==> config.mk <==
export PLATFORM = ihp-sg13g2
export DESIGN_NAME = rr_ram_arbiter
export DESIGN_NICKNAME = d
export VERILOG_FILES = /design/src/rtl/rr_ram_arbiter.sv
export SDC_FILE = /design/constraint.sdc
export NUM_CORES = 1
export LEC_CHECK = 0
export BUFFER_PORTS_ARGS = -buffer_cell sg13g2_buf_1
export CORE_MARGIN = 20
export CORE_UTILIZATION = 45
export DETAILED_ROUTE_END_ITERATION = 10
export GPL_TIMING_DRIVEN = 0
export PLACE_DENSITY = 0.74
export SETUP_SLACK_MARGIN = 0.3
export SYNTH_ARGS = -nofsm -noshare
export SYNTH_HDL_FRONTEND = slang
export SYNTH_SLANG_ARGS = --single-unit
==> constraint.sdc <==
create_clock -name clk -period 2.9 [get_ports clk]
set_clock_uncertainty 0.15 [all_clocks]
set_input_delay 0.145 -clock clk [delete_from_list [all_inputs] [get_ports clk]]
set_output_delay 0.145 -clock clk [all_outputs]
set_load 0.02 [all_outputs]
==> src/rtl/rr_ram_arbiter.sv <==
// Round-robin arbiter sharing one single-port synchronous RAM among NCORES cores.
// One complete read or write per grant, signalled back with a one-cycle done pulse.
module rr_ram_arbiter #(
  parameter int NCORES = 8,
  parameter int AW     = 8,
  parameter int DW     = 8,
  parameter int RD_LAT = 1
) (
  input  logic                 clk,
  input  logic                 rst,
  input  logic [NCORES-1:0]    req,
  input  logic [NCORES-1:0]    we,
  input  logic [NCORES*AW-1:0] addr,
  input  logic [NCORES*DW-1:0] wdata,
  output logic [NCORES-1:0]    gnt,
  output logic [NCORES-1:0]    done,
  output logic [DW-1:0]        rdata,
  output logic                 busy,
  output logic [AW-1:0]        ram_addr,
  output logic [DW-1:0]        ram_din,
  output logic                 ram_wren,
  input  logic [DW-1:0]        ram_q
);

  localparam int IW = $clog2(NCORES);
  localparam int CW = (RD_LAT > 1) ? $clog2(RD_LAT) : 1;

  typedef enum logic [1:0] {
    S_IDLE,
    S_ACCESS,
    S_WAIT,
    S_RESP
  } state_t;

  state_t            state_q, state_d;
  logic [IW-1:0]     ptr_q, ptr_d;
  logic [IW-1:0]     win_q, win_d;
  logic              wr_q, wr_d;
  logic [CW-1:0]     cnt_q, cnt_d;
  logic [NCORES-1:0] gnt_q, gnt_d;
  logic [NCORES-1:0] done_q, done_d;
  logic [DW-1:0]     rdata_q, rdata_d;
  logic [AW-1:0]     raddr_q, raddr_d;
  logic [DW-1:0]     rdin_q, rdin_d;
  logic              rwren_q, rwren_d;
  logic              busy_q, busy_d;

  logic              found;
  logic [IW-1:0]     pick;

  // First requester after the last granted core, wrapping modulo NCORES.
  always_comb begin
    int j;
    logic [IW-1:0] jj;
    found = 1'b0;
    pick  = ptr_q;
    j     = 0;
    jj    = '0;
    for (int k = 1; k <= NCORES; k++) begin
      j = int'(ptr_q) + k;
      if (j >= NCORES) j -= NCORES;
      jj = IW'(j);
      if (!found && req[jj]) begin
        found = 1'b1;
        pick  = jj;
      end
    end
  end

  always_comb begin
    state_d = state_q;
    ptr_d   = ptr_q;
    win_d   = win_q;
    wr_d    = wr_q;
    cnt_d   = cnt_q;
    gnt_d   = '0;
    done_d  = '0;
    rdata_d = rdata_q;
    raddr_d = raddr_q;
    rdin_d  = rdin_q;
    rwren_d = 1'b0;
    unique case (state_q)
      S_IDLE: begin
        if (found) begin
          state_d     = S_ACCESS;
          ptr_d       = pick;
          win_d       = pick;
          wr_d        = we[pick];
          raddr_d     = addr[pick*AW +: AW];
          rdin_d      = wdata[pick*DW +: DW];
          rwren_d     = we[pick];
          gnt_d[pick] = 1'b1;
        end
      end
      S_ACCESS: begin
        state_d = S_WAIT;
        cnt_d   = CW'(RD_LAT - 1);
      end
      S_WAIT: begin
        if (cnt_q == '0) begin
          state_d       = S_RESP;
          done_d[win_q] = 1'b1;
          if (!wr_q) rdata_d = ram_q;
        end else begin
          cnt_d = cnt_q - 1'b1;
        end
      end
      S_RESP: state_d = S_IDLE;
      default: state_d = S_IDLE;
    endcase
    busy_d = (state_d != S_IDLE);
  end

  always_ff @(posedge clk) begin
    if (rst) begin
      state_q <= S_IDLE;
      ptr_q   <= IW'(NCORES - 1);
      win_q   <= '0;
      wr_q    <= 1'b0;
      cnt_q   <= '0;
      gnt_q   <= '0;
      done_q  <= '0;
      rdata_q <= '0;
      raddr_q <= '0;
      rdin_q  <= '0;
      rwren_q <= 1'b0;
      busy_q  <= 1'b0;
    end else begin
      state_q <= state_d;
      ptr_q   <= ptr_d;
      win_q   <= win_d;
      wr_q    <= wr_d;
      cnt_q   <= cnt_d;
      gnt_q   <= gnt_d;
      done_q  <= done_d;
      rdata_q <= rdata_d;
      raddr_q <= raddr_d;
      rdin_q  <= rdin_d;
      rwren_q <= rwren_d;
      busy_q  <= busy_d;
    end
  end

  assign gnt      = gnt_q;
  assign done     = done_q;
  assign rdata    = rdata_q;
  assign busy     = busy_q;
  assign ram_addr = raddr_q;
  assign ram_din  = rdin_q;
  assign ram_wren = rwren_q;

endmodule
==> Word-level counts from Yosys, hierarchy flattened <==
Cells that the tools add are included.
{ "word_totals": {"reg_bits": 52, "elab_cells": 133} }
{ "op_classes": {"add_sub_neg": 17, "magnitude_cmp": 20, "eq_ne": 3, "shift": 2, "muxes": 51, "n_bitwise": 5, "reduce_logical": 23} }
{ "op_table": {"columns": ["operator", "count"], "rows": [
  ["$shiftx A64 B7 Y8", 2],
  ["$mux W3", 16],
  ["$lt A3 B4 Y1 const B", 10],
  ["$ge A4 B4 Y1 const B", 7],
  ["$bmux W1 S3", 9],
  ["$sub A3 B1 Y3 const B", 8],
  ["$mux W1", 20],
  ["$add A3 B3 Y4 const B", 4],
  ["$logic_and A1 B1 Y1", 9],
  ["$add A3 B2 Y4 const B", 2],
  ["$pmux W2 S4", 1],
  ["$logic_not A1 Y1", 7],
  ["$demux W1 S3", 2],
  ["$ge A3 B1 Y1 const B", 2],
  ["$reduce_or A3 Y1", 2],
  ["$add A3 B4 Y5 const B", 1],
  ["$ge A5 B4 Y1 const B", 1],
  ["$not A1 Y1", 5],
  ["$add A3 B1 Y4 const B", 1],
  ["$eq A2 B2 Y1 const B", 2],
  ["$mux W2", 2],
  ["$reduce_bool A2 Y1", 2],
  ["$reduce_and A3 Y1", 1],
  ["$eq A2 B1 Y1 const B", 1],
  ["4 further kinds", 4]
]} }

==> Depth between registers and ports, before layout <==
Gate-level depths: netlist (run 1).
{ "depth": {"depth_word": 31, "ltp_mapped": 16} }

==> Least setup slack after synthesis (run 1) <==
OpenSTA, ideal clock, no wires.
{ "synth_path": {"kind": "reg2reg", "startpoint": "reg ptr_q[1]", "endpoint": "reg raddr_q[5] (netlist: ram_addr[5])", "setup_time_ns": 0.125, "arrival_time_ns": 1.835, "t_required_ns": 2.625, "setup_slack_ns": 0.790, "stages_incl_launch_ff": 14, "n_path_buf": 4, "path_cell_list": "dfrbpq_1 -> buf_8 -> buf_8 -> mux2_1 -> mux4_1 -> or2_1 -> nor3_2 -> nand4_1 -> a22oi_1 -> buf_4 -> buf_8 -> mux4_1 -> a221oi_1 -> a21oi_1"} }
{ "synth_via": {"elab_chain_len": 28, "elab_cells_between_ends": 80, "classes_between": "16 x add/sub; 8 x order compare; 1 x shift; 40 x mux; 15 x reduce/logical"} }
{ "synth_rtl": {"columns": ["element", "line_no", "rtl"], "rows": [
  ["start: declaration", "36", "logic [IW-1:0] ptr_q, ptr_d;"],
  ["start signal: assignment", "117", "ptr_q <= IW'(NCORES - 1);"],
  ["start signal: assignment", "130", "ptr_q <= ptr_d;"],
  ["$add A3 B1 Y4", "60", "j = int'(ptr_q) + k;"],
  ["$ge A4 B4 Y1 or $sub A3 B1 Y3 (tied branches)", "61", "if (j >= NCORES) j -= NCORES;"],
  ["$mux W3", "61", null],
  ["$bmux W1 S3", "63", "if (!found && req[jj]) begin"],
  ["$mux W1 (not written as such)", "63", null],
  ["$mux W1", "63", null],
  ["$logic_not A1 Y1", "63", null],
  ["$logic_and A1 B1 Y1", "63", null],
  ["[... 12 more ...]", null, null],
  ["$mux W1", "63", null],
  ["$logic_not A1 Y1", "63", null],
  ["$logic_and A1 B1 Y1", "63", null],
  ["$mux W1", "63", null],
  ["$logic_not A1 Y1", "63", null],
  ["$logic_and A1 B1 Y1", "63", null],
  ["$mux W3 or $mux W1 (tied branches)", "63", null],
  ["$shiftx A64 B7 Y8 or $reduce_and A2 Y1 (tied branches)", null, null],
  ["end signal: assignment", "137", "raddr_q <= raddr_d;"],
  ["end: declaration", "43", "logic [AW-1:0] raddr_q, raddr_d;"]
]} }
Several ways; a longest one is shown, not always the timed one. The select of a mux whose other input is x is not followed.
A chain may end at the register's enable or synchronous reset.

==> Worst setup path after layout (run 1) <==
{ "layout_path": {"startpoint": "reg ptr_q[1]", "endpoint": "reg rdin_q[1] (netlist: ram_din[1])"} }
{ "layout_via": {"elab_chain_len": 28, "elab_cells_between_ends": 80, "classes_between": "16 x add/sub; 8 x order compare; 1 x shift; 40 x mux; 15 x reduce/logical"} }
{ "layout_rtl": {"columns": ["element", "line_no", "rtl"], "rows": [
  ["$add A3 B1 Y4", "60", null],
  ["$ge A4 B4 Y1 or $sub A3 B1 Y3 (tied branches)", "61", null],
  ["$mux W3", "61", null],
  ["$bmux W1 S3", "63", null],
  ["$mux W1 (not written as such)", "63", null],
  ["$mux W1", "63", null],
  ["$logic_not A1 Y1", "63", null],
  ["$logic_and A1 B1 Y1", "63", null],
  ["[... 12 more ...]", null, null],
  ["$mux W1", "63", null],
  ["$logic_not A1 Y1", "63", null],
  ["$logic_and A1 B1 Y1", "63", null],
  ["$mux W1", "63", null],
  ["$logic_not A1 Y1", "63", null],
  ["$logic_and A1 B1 Y1", "63", null],
  ["$mux W3 or $mux W1 (tied branches)", "63", null],
  ["$shiftx A64 B7 Y8 or $reduce_and A2 Y1 (tied branches)", null, null],
  ["end signal: assignment", "138", "rdin_q <= rdin_d;"],
  ["end: declaration", "44", "logic [DW-1:0] rdin_q, rdin_d;"]
]} }
Several ways; a longest one is shown, not always the timed one. The select of a mux whose other input is x is not followed.

==> impl_summary.txt, run 1 <==
----------------------------------------------------
[Timing]
  Final period demand of the worst path ... around 2.6 ns
  Highest Clock Rate ... around 0.38 GHz
  Final period util ... 0.8982
  Total setup violations reported at the end of the flow ... 0
  Measured slew at the worst slew-check pin ... 0.3120 ns
  Pins over their fanout limit ... 0
  Relative slew slack ... 0.8756
  Slack of the critical path ... 0.2952 ns
  RSZ-0062 raised after global routing ... true
  Number of pins with negative max-slew slack in the final report ... 0
  Final hold vios ... 0

[Worst setup path]
  Worst EP required ... 2.85 ns
  Crit path max-delay family ... buffers and inverters
  Critical path cell sequence ... buf_8 -> buf_8 -> buf_8 -> mux2_2 -> mux4_1 -> or2_1 -> buf_1 -> nor2_1 -> nand3_1 -> a22oi_1 -> buf_4 -> buf_16 -> buf_2 -> buf_2 -> nand3_1 -> o21ai_1 -> a21oi_1 -> a21oi_2
  Cell count of the worst reg-to-reg path ... 18
  Crit Path Max Fanout ... 8
  Worst setup path startpoint ... ptr_q[1]$_SDFFE_PP1P_
  Top cell by count, worst path ... buf_8
  Crit. End Element ... flop
  Critical setup path kind ... flop to flop
  R2r endpoint ... ram_din[1]$_SDFFE_PP0P_
  Critical path destination ... ram_din[1]$_SDFFE_PP0P_
  Setup slack of the worst register-to-register path ... 0.30 ns
  Critical path buffers and inverters ... 8
  Cell count along the critical path ... 18
  CP max-delay cell ... mux4_1
  Sort of element at the start of the critical path ... flop
  Delay of the slowest cell on the worst path ... 0.23 ns
  Worst flop-to-flop path startpoint ... ptr_q[1]$_SDFFE_PP1P_
  CP Data Arrival Time ... 2.56 ns

[Yosys]
  Post-Syn Area per Cell ... 16.05 sq um
  Yosys cell types ... 38
  Predominant post-synthesis flop cell ... dfrbpq_1
  Sequential fraction of the synthesis area ... 0.3237
  Yosys reg bits ... 51
  Post-synthesis simple-gate area fraction ... 0.2175
  Combinational family with the most area after synthesis ... simple AND/OR/NAND/NOR gates
  Post-synthesis cell area ... 0.007718 sq mm
  Synthesized-area fraction occupied by xor and xnor cells ... 0.007523
  Count of yosys warnings during synthesis ... 1
  Compound-gate portion of the synthesized area ... 0.1499
  Synthesized netlist cell count ... 481
  Mux share of post-synthesis cell area ... 0.2031

[Clock network]
  Clock latency of the later-clocked register in the worst-skew pair ... between 0.2 and 0.25 ns
  Worst-case clock buffer depth ... 2
  TritonCTS Buffers ... 9
  Clock tree from TritonCTS ... done
  CTS Root Buffer Type ... buf_4
  Sink count of the clock tree ... a little over 50
  Clock transition at the registers of the reported paths ... 0.06 ns
  Number of H-tree levels ... 3

[GRT]
  Antenna violations before repair ... 0
  Grt total ovfl ... 0
  Largest net degree at the start of global routing ... 9
  Wire length of the first global-routing pass ... ~35000 um
  Total global-route track usage ... 0.1091
  Vias in the first global route ... 4838

[Die]
  Die Y ... 171.0 um
  Ports placed on the boundary ... just under 200
  Core ar. ... around 0.016 sq mm
  Total number of placement rows ... 33
  Width of the die ... 171.0 um
  Initial Util ... 0.4739
  Die area ... 0.02923 sq mm
  Number of well taps ... 0

[Drt]
  Detail Route Antenna Nets ... 0
  Routed WL ... 25020 um
  Wirelength per Cell ... just over 30 um
  Sum of Metal3 wire segment lengths after detailed routing ... 11210 um
  Number of vias per cell ... 6.148
  Total via count in the routed design ... 4992
  Metal4 routed WL ... 1978 um
  Metal2 wire length ... 11830 um
  Drt drc ... 0
  TritonRoute pass-1 iters ... 4
  Number of violations reported at the end of detailed-routing iteration 0 ... between 300 and 400

[Layout]
  Net count, final ... ~960
  Post-route standard cell area excluding fillers ... ~0.011 sq mm
  Antenna cells ... 0
  Share of layout cells above drive strength 1 ... 0.1170
  Area Overhead vs Synth ... 40.32%
  Count of non-filler cells in the finished layout ... 812

[Hold path]
  Class of the worst hold path ... primary input to flop
  Source of the worst hold timing path ... wdata[58]

[Place]
  Placed wire-length estimate after detailed placement ... 19850 um
  Instance area after placement ... just under 0.01 sq mm
  Cell Count Post-Placement ... between 700 and 800
  Port-buffer cells ... 188
  Pre-CTS WS ... -0.6046 ns
  Weighted congestion at the end of routability-driven global placement ... 0.6606

[Run]
  Maxcap violations ... 0

[Run status]
  Result of the run ... complete, no violations

----------------------------------------------------
-- worst reg2reg max path, stage by stage, from the launching register on --
cell and delay, ns:
dfrbpq_1 0.20, buf_8 0.08, buf_8 0.07, buf_8 0.08
mux2_2 0.20, mux4_1 0.23, or2_1 0.16, buf_1 0.08
nor2_1 0.09, nand3_1 0.14, a22oi_1 0.18, buf_4 0.16
buf_16 0.09, buf_2 0.09, buf_2 0.14, nand3_1 0.10
o21ai_1 0.07, a21oi_1 0.10, a21oi_2 0.07
-- layout make-up --
type                            instances  area, sq um
Buffer                                 50        772.9
Multi-Input combinational cell        364         4512
Timing Repair Buffer                  267         2424
Inverter                               15        94.35
Tie cell                               51        370.1
Clock inverter                          5        27.22
Clock buffer                            9        130.6
Fill cell                             802         5456
Sequential cell                        51         2498
-- synthesized netlist by cell type (11+ instances only) --
| cell type | count | area, sq um |
|---|---|---|
| dfrbpq_1 | 51 | 2498 |
| a21oi_1 | 44 | 399.2 |
| nand2_1 | 44 | 319.3 |
| mux2_1 | 36 | 653.2 |
| o21ai_1 | 34 | 308.4 |
| nand3_1 | 31 | 281.2 |
| nor2_1 | 27 | 196.0 |
| mux4_1 | 24 | 914.5 |
| buf_1 | 17 | 123.4 |
| nand2b_1 | 14 | 127.0 |
| a221oi_1 | 13 | 188.7 |
| buf_8 | 13 | 306.6 |
| inv_1 | 13 | 70.76 |
| or2_1 | 12 | 108.9 |
| a22oi_1 | 11 | 119.3 |
| nor2b_1 | 11 | 99.79 |
-- worst min-delay path by stage --
stage                                           to  cells past startpoint
after global routing      ram_addr[3]$_SDFFE_PP0P_                      3
after floorplan              rdata[0]$_SDFFE_PP0P_                      2
after detailed placement     rdata[2]$_SDFFE_PP0P_                      2
after CTS                  ram_din[2]$_SDFFE_PP0P_                      5
final                      ram_din[2]$_SDFFE_PP0P_                      5
after global placement       rdata[7]$_SDFFE_PP0P_                      2
-- cell usage in the layout, fill, tap and decap left out, drive strengths merged --
cell type    netlist  final
nand2             44     44
nand2b            15     15
xnor2              3      3
a22oi             11     11
a21o              11     11
tiehi              1     51
nand4              2      2
inv               15     20
nand3b             5      5
buf               50    318
and3               3      3
xor2               1      1
dlygate4sd3        0      8
dfrbpq            51     51
and4               2      2
or4                1      1
nor3              12     12
mux2              36     36
nor2b             11     11
a221oi            13     13
nand3             31     31
nor4               7      7
or2               12     12
o21ai             34     34
mux4              24     24
or3                4      4
nor2              29     29
a21oi             44     44
and2               9      9
-- sequential cells by signal, indices dropped and copies added (netlist names), 2 cells and up --
register	cells
ptr_q	3
done	8
state_q	2
win_q	3
rdata	8
ram_addr	8
gnt	8
ram_din	8
-- stage by stage --
stage                       util  hold slack, ns  TNS (ns)
after CTS                 0.6301         0.03344         0
after global placement    0.5800          0.1349         0
after floorplan                -          0.1008         0
final                     0.6650         0.04429         0
after detailed placement  0.5960          0.1390    -8.013
after global routing      0.6650         0.02801         0
-- repair_timing --
item                                    4_1_cts  5_1_grt
endpoints found under the setup margin       32       22
gates resized for setup                      49       47
endpoints found under the hold margin         8        0
pin swaps                                     9       25
setup buffers                                10       25
hold buffers                                  8        0
-- cell families after synthesis --
| logic type | Yosys count |
|---|---|
| DFF | 51 |
| xor gates and xnor gates | 4 |
| muxes | 60 |
| buffers and inverters | 65 |
| and+or+nand+nor | 187 |
| other | 1 |
| AOI/OAI and AO/OA | 113 |
-- metal layers --
metal	part of all wire	vias up	global-route usage
Metal1	-	2413	-
Metal2	0.47	2303	0.2667
Metal3	0.45	276	0.1750
Metal4	0.079	0	0.005514
Metal5	0	-	0
Power of run 1 is not shown: default switching activity piles up to over one toggle a cycle in this logic, so the estimate is an artifact.
==> run 2: changes to the inputs <==
--- a/config.mk
+++ b/config.mk
@@ -6,11 +6,11 @@
 export NUM_CORES = 1
 export LEC_CHECK = 0
 export BUFFER_PORTS_ARGS = -buffer_cell sg13g2_buf_1
-export CORE_MARGIN = 20
-export CORE_UTILIZATION = 45
+export CELL_PAD_IN_SITES_DETAIL_PLACEMENT = 0
+export CELL_PAD_IN_SITES_GLOBAL_PLACEMENT = 1
+export CORE_UTILIZATION = 39
 export DETAILED_ROUTE_END_ITERATION = 10
-export GPL_TIMING_DRIVEN = 0
-export PLACE_DENSITY = 0.74
+export PLACE_DENSITY_LB_ADDON = 0.1
 export SETUP_SLACK_MARGIN = 0.3
 export SYNTH_ARGS = -nofsm -noshare
 export SYNTH_HDL_FRONTEND = slang
==> run 2 against run 1 <==
  * First-iteration DRC count fell by 52%
  * Critical path depth is 4 lower
  * Maximum frequency up 7.2%
  * Flip-flop and latch count stayed put
  * Wire length is 17% lower
  * Cell count decreased by 6.4%
  * Critical path type unchanged
  * Non-clock buffer count shrank 52
  * Global-route usage decreased by 1.9 points
  * Register-to-register slack gained 0.17 ns
==> impl_summary.txt, run 2 (synthesis results as in run 1) <==
----------------------------------------------------
[Run status]
  Result of the run ... complete, no violations

[Die]
  Total number of placement rows ... 36
  Die area ... 0.03086 sq mm
  Width of the die ... ~180 um
  Core ar. ... 0.01907 sq mm
  Number of well taps ... 0
  Initial Util ... 0.4047
  Die Y ... 175.7 um
  Ports placed on the boundary ... slightly below 200

[Clock network]
  Worst-case clock buffer depth ... 2
  Sink count of the clock tree ... 51
  CTS Root Buffer Type ... buf_8
  Clock latency of the later-clocked register in the worst-skew pair ... 0.17 ns
  Number of H-tree levels ... 3
  Clock tree from TritonCTS ... done
  Clock transition at the registers of the reported paths ... 0.03 ns
  TritonCTS Buffers ... 9

[Worst setup path]
  Critical path destination ... ram_din[1]$_SDFFE_PP0P_
  Critical path cell sequence ... buf_8 -> mux2_1 -> mux4_1 -> or2_1 -> nor3_2 -> a221oi_1 -> a22oi_1 -> buf_8 -> buf_2 -> buf_4 -> nand2_1 -> o21ai_1 -> a21oi_1 -> a21oi_1
  CP Data Arrival Time ... between 2 and 2.5 ns
  Setup slack of the worst register-to-register path ... 0.47 ns
  Critical setup path kind ... flop to flop
  R2r endpoint ... ram_din[1]$_SDFFE_PP0P_
  Crit. End Element ... flop
  Sort of element at the start of the critical path ... flop
  Crit Path Max Fanout ... 8
  Cell count of the worst reg-to-reg path ... 14
  Delay of the slowest cell on the worst path ... approximately 0.25 ns
  CP max-delay cell ... dfrbpq_2
  Worst EP required ... 2.80 ns
  Worst setup path startpoint ... ptr_q[2]$_SDFFE_PP1P_
  Worst flop-to-flop path startpoint ... ptr_q[2]$_SDFFE_PP1P_

[Power and ir drop]
  Cell internal power dissipation ... 3275 uW
  Logic gate share of total power ... 0.677
  Clock share of power ... 0.079
  Sequential power share ... 0.243
  Leakage power of the design ... roughly 0.62 uW
  Switching Share ... 0.3789
  Max VDD drop ... 0.005378 V
  Net switching power of the design ... about 2000 uW
  Power density relative to cell area ... ~540 mW/mm^2

[Timing]
  Measured slew at the worst slew-check pin ... 0.3644 ns
  Final period util ... 0.8381
  Hold Slack ... 0.03607 ns
  Final period demand of the worst path ... 2.431 ns
  Total setup violations reported at the end of the flow ... 0
  Pins over their fanout limit ... 0
  RSZ-0062 raised after global routing ... false
  Number of pins with negative max-slew slack in the final report ... 0
  Sum Neg Setup Slack ... 0 ns
  Relative slew slack ... 0.8547
  Final hold vios ... 0
  Highest Clock Rate ... 0.4114 GHz

[GRT]
  Vias in the first global route ... 4652
  Grt total ovfl ... 0
  Largest net degree at the start of global routing ... 9
  Antenna violations before repair ... 0
  Wire length of the first global-routing pass ... 31770 um
  Total global-route track usage ... 0.09001

[Place]
  Port-buffer cells ... 195
  Cell Count Post-Placement ... 730
  Weighted congestion at the end of routability-driven global placement ... 0.6092
  Placed wire-length estimate after detailed placement ... 17380 um

[Drt]
  Detail Route Antenna Nets ... 0
  Routed WL ... 20770 um
  Wirelength per Cell ... between 20 and 30 um
  Drt drc ... 0
  Total via count in the routed design ... 4322
  Number of violations reported at the end of detailed-routing iteration 0 ... 179
  TritonRoute pass-1 iters ... 6
  Number of vias per cell ... 5.687

[Layout]
  Share of layout cells above drive strength 1 ... 0.05921
  Antenna cells ... 0
  Count of non-filler cells in the finished layout ... 760
  Net count, final ... 911
  Area Overhead vs Synth ... 26.87%
  Most common cell after layout, fill and taps aside ... buf_1
  Top library cells by usage in the layout, fill and taps aside ... buf_1 (234), tiehi (51), dfrbpq_1 (49)

[Run]
  Maxcap violations ... 0

[Hold path]
  Class of the worst hold path ... primary input to flop

----------------------------------------------------
-- run 2: cell types whose count changed in the layout (fill, tap and decap cells not counted), sizes merged --
cell  delta
buf     -52
-- run 2: cell type report --
type | instances | area [sq um]
multi-input combinational | 364 | 4465
fill | 1166 | 9281
sequential | 51 | 2502
tie | 51 | 370.1
timing repair buffer | 265 | 2130
clock inverter | 5 | 27.22
inverter | 15 | 85.28
clock buffer | 9 | 212.3
-- run 2: critical path: cells and delay by family, from the launching register on --
family	cells	cell delay, ns
AO/OA/AOI/OAI	5	0.51
buffers and inverters	4	0.56
flip-flops	1	0.25
multiplexers	2	0.44
AND/OR/NAND/NOR	3	0.39
-- run 2: what timing repair did --
item                                    4_1_cts  5_1_grt
setup buffers                                 4        4
resized for setup                             2        9
pin swaps                                     2        4
hold buffers                                  8        0
endpoints found under the hold margin         8        0
endpoints found under the setup margin       15       20
-- run 2: worst min-delay path by stage --
stage / to / startpoint / cells after the start
6_report: rdata[3]$_SDFFE_PP0P_ / rst / 2
5_1_grt: rdata[3]$_SDFFE_PP0P_ / rst / 2
4_1_cts: rdata[3]$_SDFFE_PP0P_ / rst / 2
3_5_place_dp: rdata[6]$_SDFFE_PP0P_ / rdata[6]$_SDFFE_PP0P_ / 2
3_3_place_gp: rdata[6]$_SDFFE_PP0P_ / rdata[6]$_SDFFE_PP0P_ / 2
2_1_floorplan: rdata[0]$_SDFFE_PP0P_ / ram_q[0] / 2
-- run 2: stage by stage --
step	util	area [sq um]	power, uW	worst slack (ns)
5_1_grt	0.5134	9792	5620	0.3049
4_1_cts	0.5104	9734	5220	0.3113
3_5_place_dp	0.4879	9306	4710	0.1909
3_3_place_gp	0.4879	9306	4691	0.2619
6_report	0.5134	9792	5273	0.4695
2_1_floorplan	-	8081	4179	0.7901
-- run 2: routing by layer --
metal	wire length, um	vias to the layer above	track usage
Metal5	19	-	0
Metal4	368	4	0.001173
Metal3	9647	70	0.1472
Metal2	10730	1938	0.2195
Metal1	-	2310	-
-- run 2: power groups by stage --
stage	clock network [uW]	logic (uW)	registers, uW
floorplan	0	2840	1340
global placement	0	3410	1280
global route	461	3860	1300
finish	418	3570	1280
detailed placement	0	3420	1290
CTS	434	3510	1280
(Power assumes the default switching activity.)
==> run 3: changes to the inputs <==
--- a/config.mk
+++ b/config.mk
@@ -8,7 +8,7 @@
 export BUFFER_PORTS_ARGS = -buffer_cell sg13g2_buf_1
 export CELL_PAD_IN_SITES_DETAIL_PLACEMENT = 0
 export CELL_PAD_IN_SITES_GLOBAL_PLACEMENT = 1
-export CORE_UTILIZATION = 39
+export CORE_UTILIZATION = 35
 export DETAILED_ROUTE_END_ITERATION = 10
 export PLACE_DENSITY_LB_ADDON = 0.1
 export SETUP_SLACK_MARGIN = 0.3
==> constraint.sdc (replaced) <==
create_clock -name clk -period 2.19 [get_ports clk]
set_clock_uncertainty 0.15 [all_clocks]
set_input_delay 0.1095 -clock clk [delete_from_list [all_inputs] [get_ports clk]]
set_output_delay 0.1095 -clock clk [all_outputs]
set_load 0.02 [all_outputs]
==> run 3 against run 2 <==
  * The flow now finishes with violations (negative setup slack)
  * Die area rose by 9.1%
  * Sequential share of layout area down 3.2 points
  * Hold slack improved by 0.0057 ns
  * Register-to-register slack worse by 0.51 ns
  * Critical path depth is 1 lower
  * Count of clock-buffer cells in the layout did not move
  * Final area grew 14%
  * Via count increased by 7.9%
  * Worst setup slack lost 0.51 ns
  * Cell count up 12%
  * Maximum frequency increased by 9.2%
  * Critical endpoint is now ram_din[3]$_SDFFE_PP0P_
==> impl_summary.txt, run 3 (synthesis results as in run 1) <==
----------------------------------------------------
[Run status]
  Result of the run ... complete, but fails checks
  Violated checks ... negative setup slack

[Worst setup path]
  Critical path cell sequence ... buf_8 -> mux4_1 -> and3_1 -> a21o_2 -> buf_2 -> o21ai_1 -> nand3_1 -> a22oi_1 -> buf_8 -> mux2_1 -> a221oi_1 -> a21o_1 -> a21oi_2
  CP Data Arrival Time ... 2.13 ns
  Crit Path Max Fanout ... 8
  Worst EP required ... 2.10 ns
  Sort of element at the start of the critical path ... flop
  CP max-delay cell ... mux4_1
  Top cell by count, worst path ... buf_8
  Critical setup path kind ... flop to flop
  Worst flop-to-flop path startpoint ... ptr_q[1]$_SDFFE_PP1P_
  Worst setup path startpoint ... ptr_q[1]$_SDFFE_PP1P_
  Delay of the slowest cell on the worst path ... 0.24 ns
  Crit. End Element ... flop

[Place]
  Placed wire-length estimate after detailed placement ... 19070 um
  Cell Count Post-Placement ... 795
  Weighted congestion at the end of routability-driven global placement ... 0.6241
  Port-buffer cells ... around 200

[Layout]
  Share of layout cells above drive strength 1 ... 0.1412
  Antenna cells ... 0
  Top library cells by usage in the layout, fill and taps aside ... buf_1 (287), tiehi (51), dfrbpq_1 (48)
  Net count, final ... 1001
  Most common cell after layout, fill and taps aside ... buf_1
  Register area ... 0.002504 sq mm
  Count of non-filler cells in the finished layout ... 850
  Layout fillers ... 1295
  Area occupied by multi-input gates ... around 0.0046 sq mm
  Area Overhead vs Synth ... 44.92%

[Die]
  Die area ... 0.03367 sq mm
  Total number of placement rows ... 38
  Width of the die ... 183.5 um
  Core ar. ... roughly 0.021 sq mm
  Ports placed on the boundary ... ~200
  Die Y ... 183.5 um
  Initial Util ... 0.3635
  Number of well taps ... 0

[Drt]
  Routed WL ... 22810 um
  Number of vias per cell ... about 5.5
  Drt drc ... 0
  TritonRoute pass-1 iters ... 4
  Wirelength per Cell ... around 27 um
  Detail Route Antenna Nets ... 0
  Number of violations reported at the end of detailed-routing iteration 0 ... 227
  Total via count in the routed design ... 4663

[Run]
  Maxcap violations ... 0

[Timing]
  Final hold vios ... 0
  Pins over their fanout limit ... 0
  Final period util ... 1.016
  Measured slew at the worst slew-check pin ... 0.2997 ns
  Relative slew slack ... 0.8805
  Hold Slack ... approximately 0.042 ns
  Number of pins with negative max-slew slack in the final report ... 0
  Total setup violations reported at the end of the flow ... 3
  Highest Clock Rate ... between 0.4 and 0.5 GHz
  Final period demand of the worst path ... approximately 2.2 ns
  RSZ-0062 raised after global routing ... true
  Slack of the critical path ... -0.03570 ns

[GRT]
  Grt total ovfl ... 0
  Total global-route track usage ... 0.09073
  Wire length of the first global-routing pass ... between 30000 and 40000 um
  Antenna violations before repair ... 0
  Vias in the first global route ... 5079
  Largest net degree at the start of global routing ... 9

[Clock network]
  Worst-case clock buffer depth ... 2
  Sink count of the clock tree ... 51
  Clock latency of the later-clocked register in the worst-skew pair ... 0.18 ns
  CTS Root Buffer Type ... buf_8
  Number of H-tree levels ... 3
  Clock tree from TritonCTS ... done
  Clock transition at the registers of the reported paths ... 0.04 ns
  TritonCTS Buffers ... 9

[Hold path]
  Class of the worst hold path ... primary input to flop
  Source of the worst hold timing path ... addr[27]

----------------------------------------------------
[run 3: changes by cell type in the layout (fill, tap and decap cells not counted), moves of 5 or more]
cell,previous run,this run
buf_4,1,6
nor2_1,27,17
buf_8,15,36
buf_1,234,287
a21oi_2,0,10
buf_16,0,5
nor2_2,2,12
buf_2,16,22
a21oi_1,44,34
[run 3: stage by stage]
| stage | utilization | setup WS (ns) | instance area, sq um | setup TNS [ns] |
|---|---|---|---|---|
| floorplan | - | 0.08739 | 8250 | 0 |
| global placement | 0.4721 | -0.06522 | 10030 | -0.4954 |
| detailed placement | 0.4721 | -0.06735 | 10030 | -0.5415 |
| CTS | 0.5121 | -0.007705 | 10880 | -0.02182 |
| global route | 0.5267 | -0.1478 | 11190 | -2.570 |
| finish | 0.5267 | -0.03570 | 11190 | -0.07141 |
[run 3: cell type report]
type                            count  area share
Clock buffer                        9     0.01898
Clock inverter                      5    0.002433
Inverter                           15    0.008435
Multi-Input combinational cell    364      0.4125
Sequential cell                    51      0.2238
Tie cell                           51     0.03309
Timing Repair Buffer              355      0.3007
[run 3: worst paths after layout]
kind / end / slack (ns) / cells past startpoint
worst max register to register: ram_din[3]$_SDFFE_PP0P_ / -0.04 / 13
worst max-delay path: ram_din[3]$_SDFFE_PP0P_ / -0.04 / 13
worst min register to register: rdata[4]$_SDFFE_PP0P_ / 0.15 / 2
worst min-delay path: ram_addr[3]$_SDFFE_PP0P_ / 0.04 / 3
[run 3: metal layers]
metal	track usage	routed length, um	vias to the layer above
Metal5	0	0	-
Metal2	0.2130	11670	2110
Metal3	0.1538	10740	62
Metal1	-	-	2491
Metal4	0.001997	408	0
[run 3: timing repair]
action / CTS / global route
setup endpoints to repair: 33 / 33
hold buffers: 8 / 0
pin swaps: 36 / 24
setup buffers: 19 / 14
hold endpoints to repair: 8 / 0
gates resized for setup: 52 / 38
[run 3: worst max-delay path: cells and delay by family, from the launching register on]
kind                   cells  cell delay, ns
DFF                        1            0.21
AOI/OAI and AO/OA          6            0.80
buffers and inverters      3            0.34
and+or+nand+nor            2            0.20
muxes                      2            0.41
Power of run 3 is left out for the same reason.
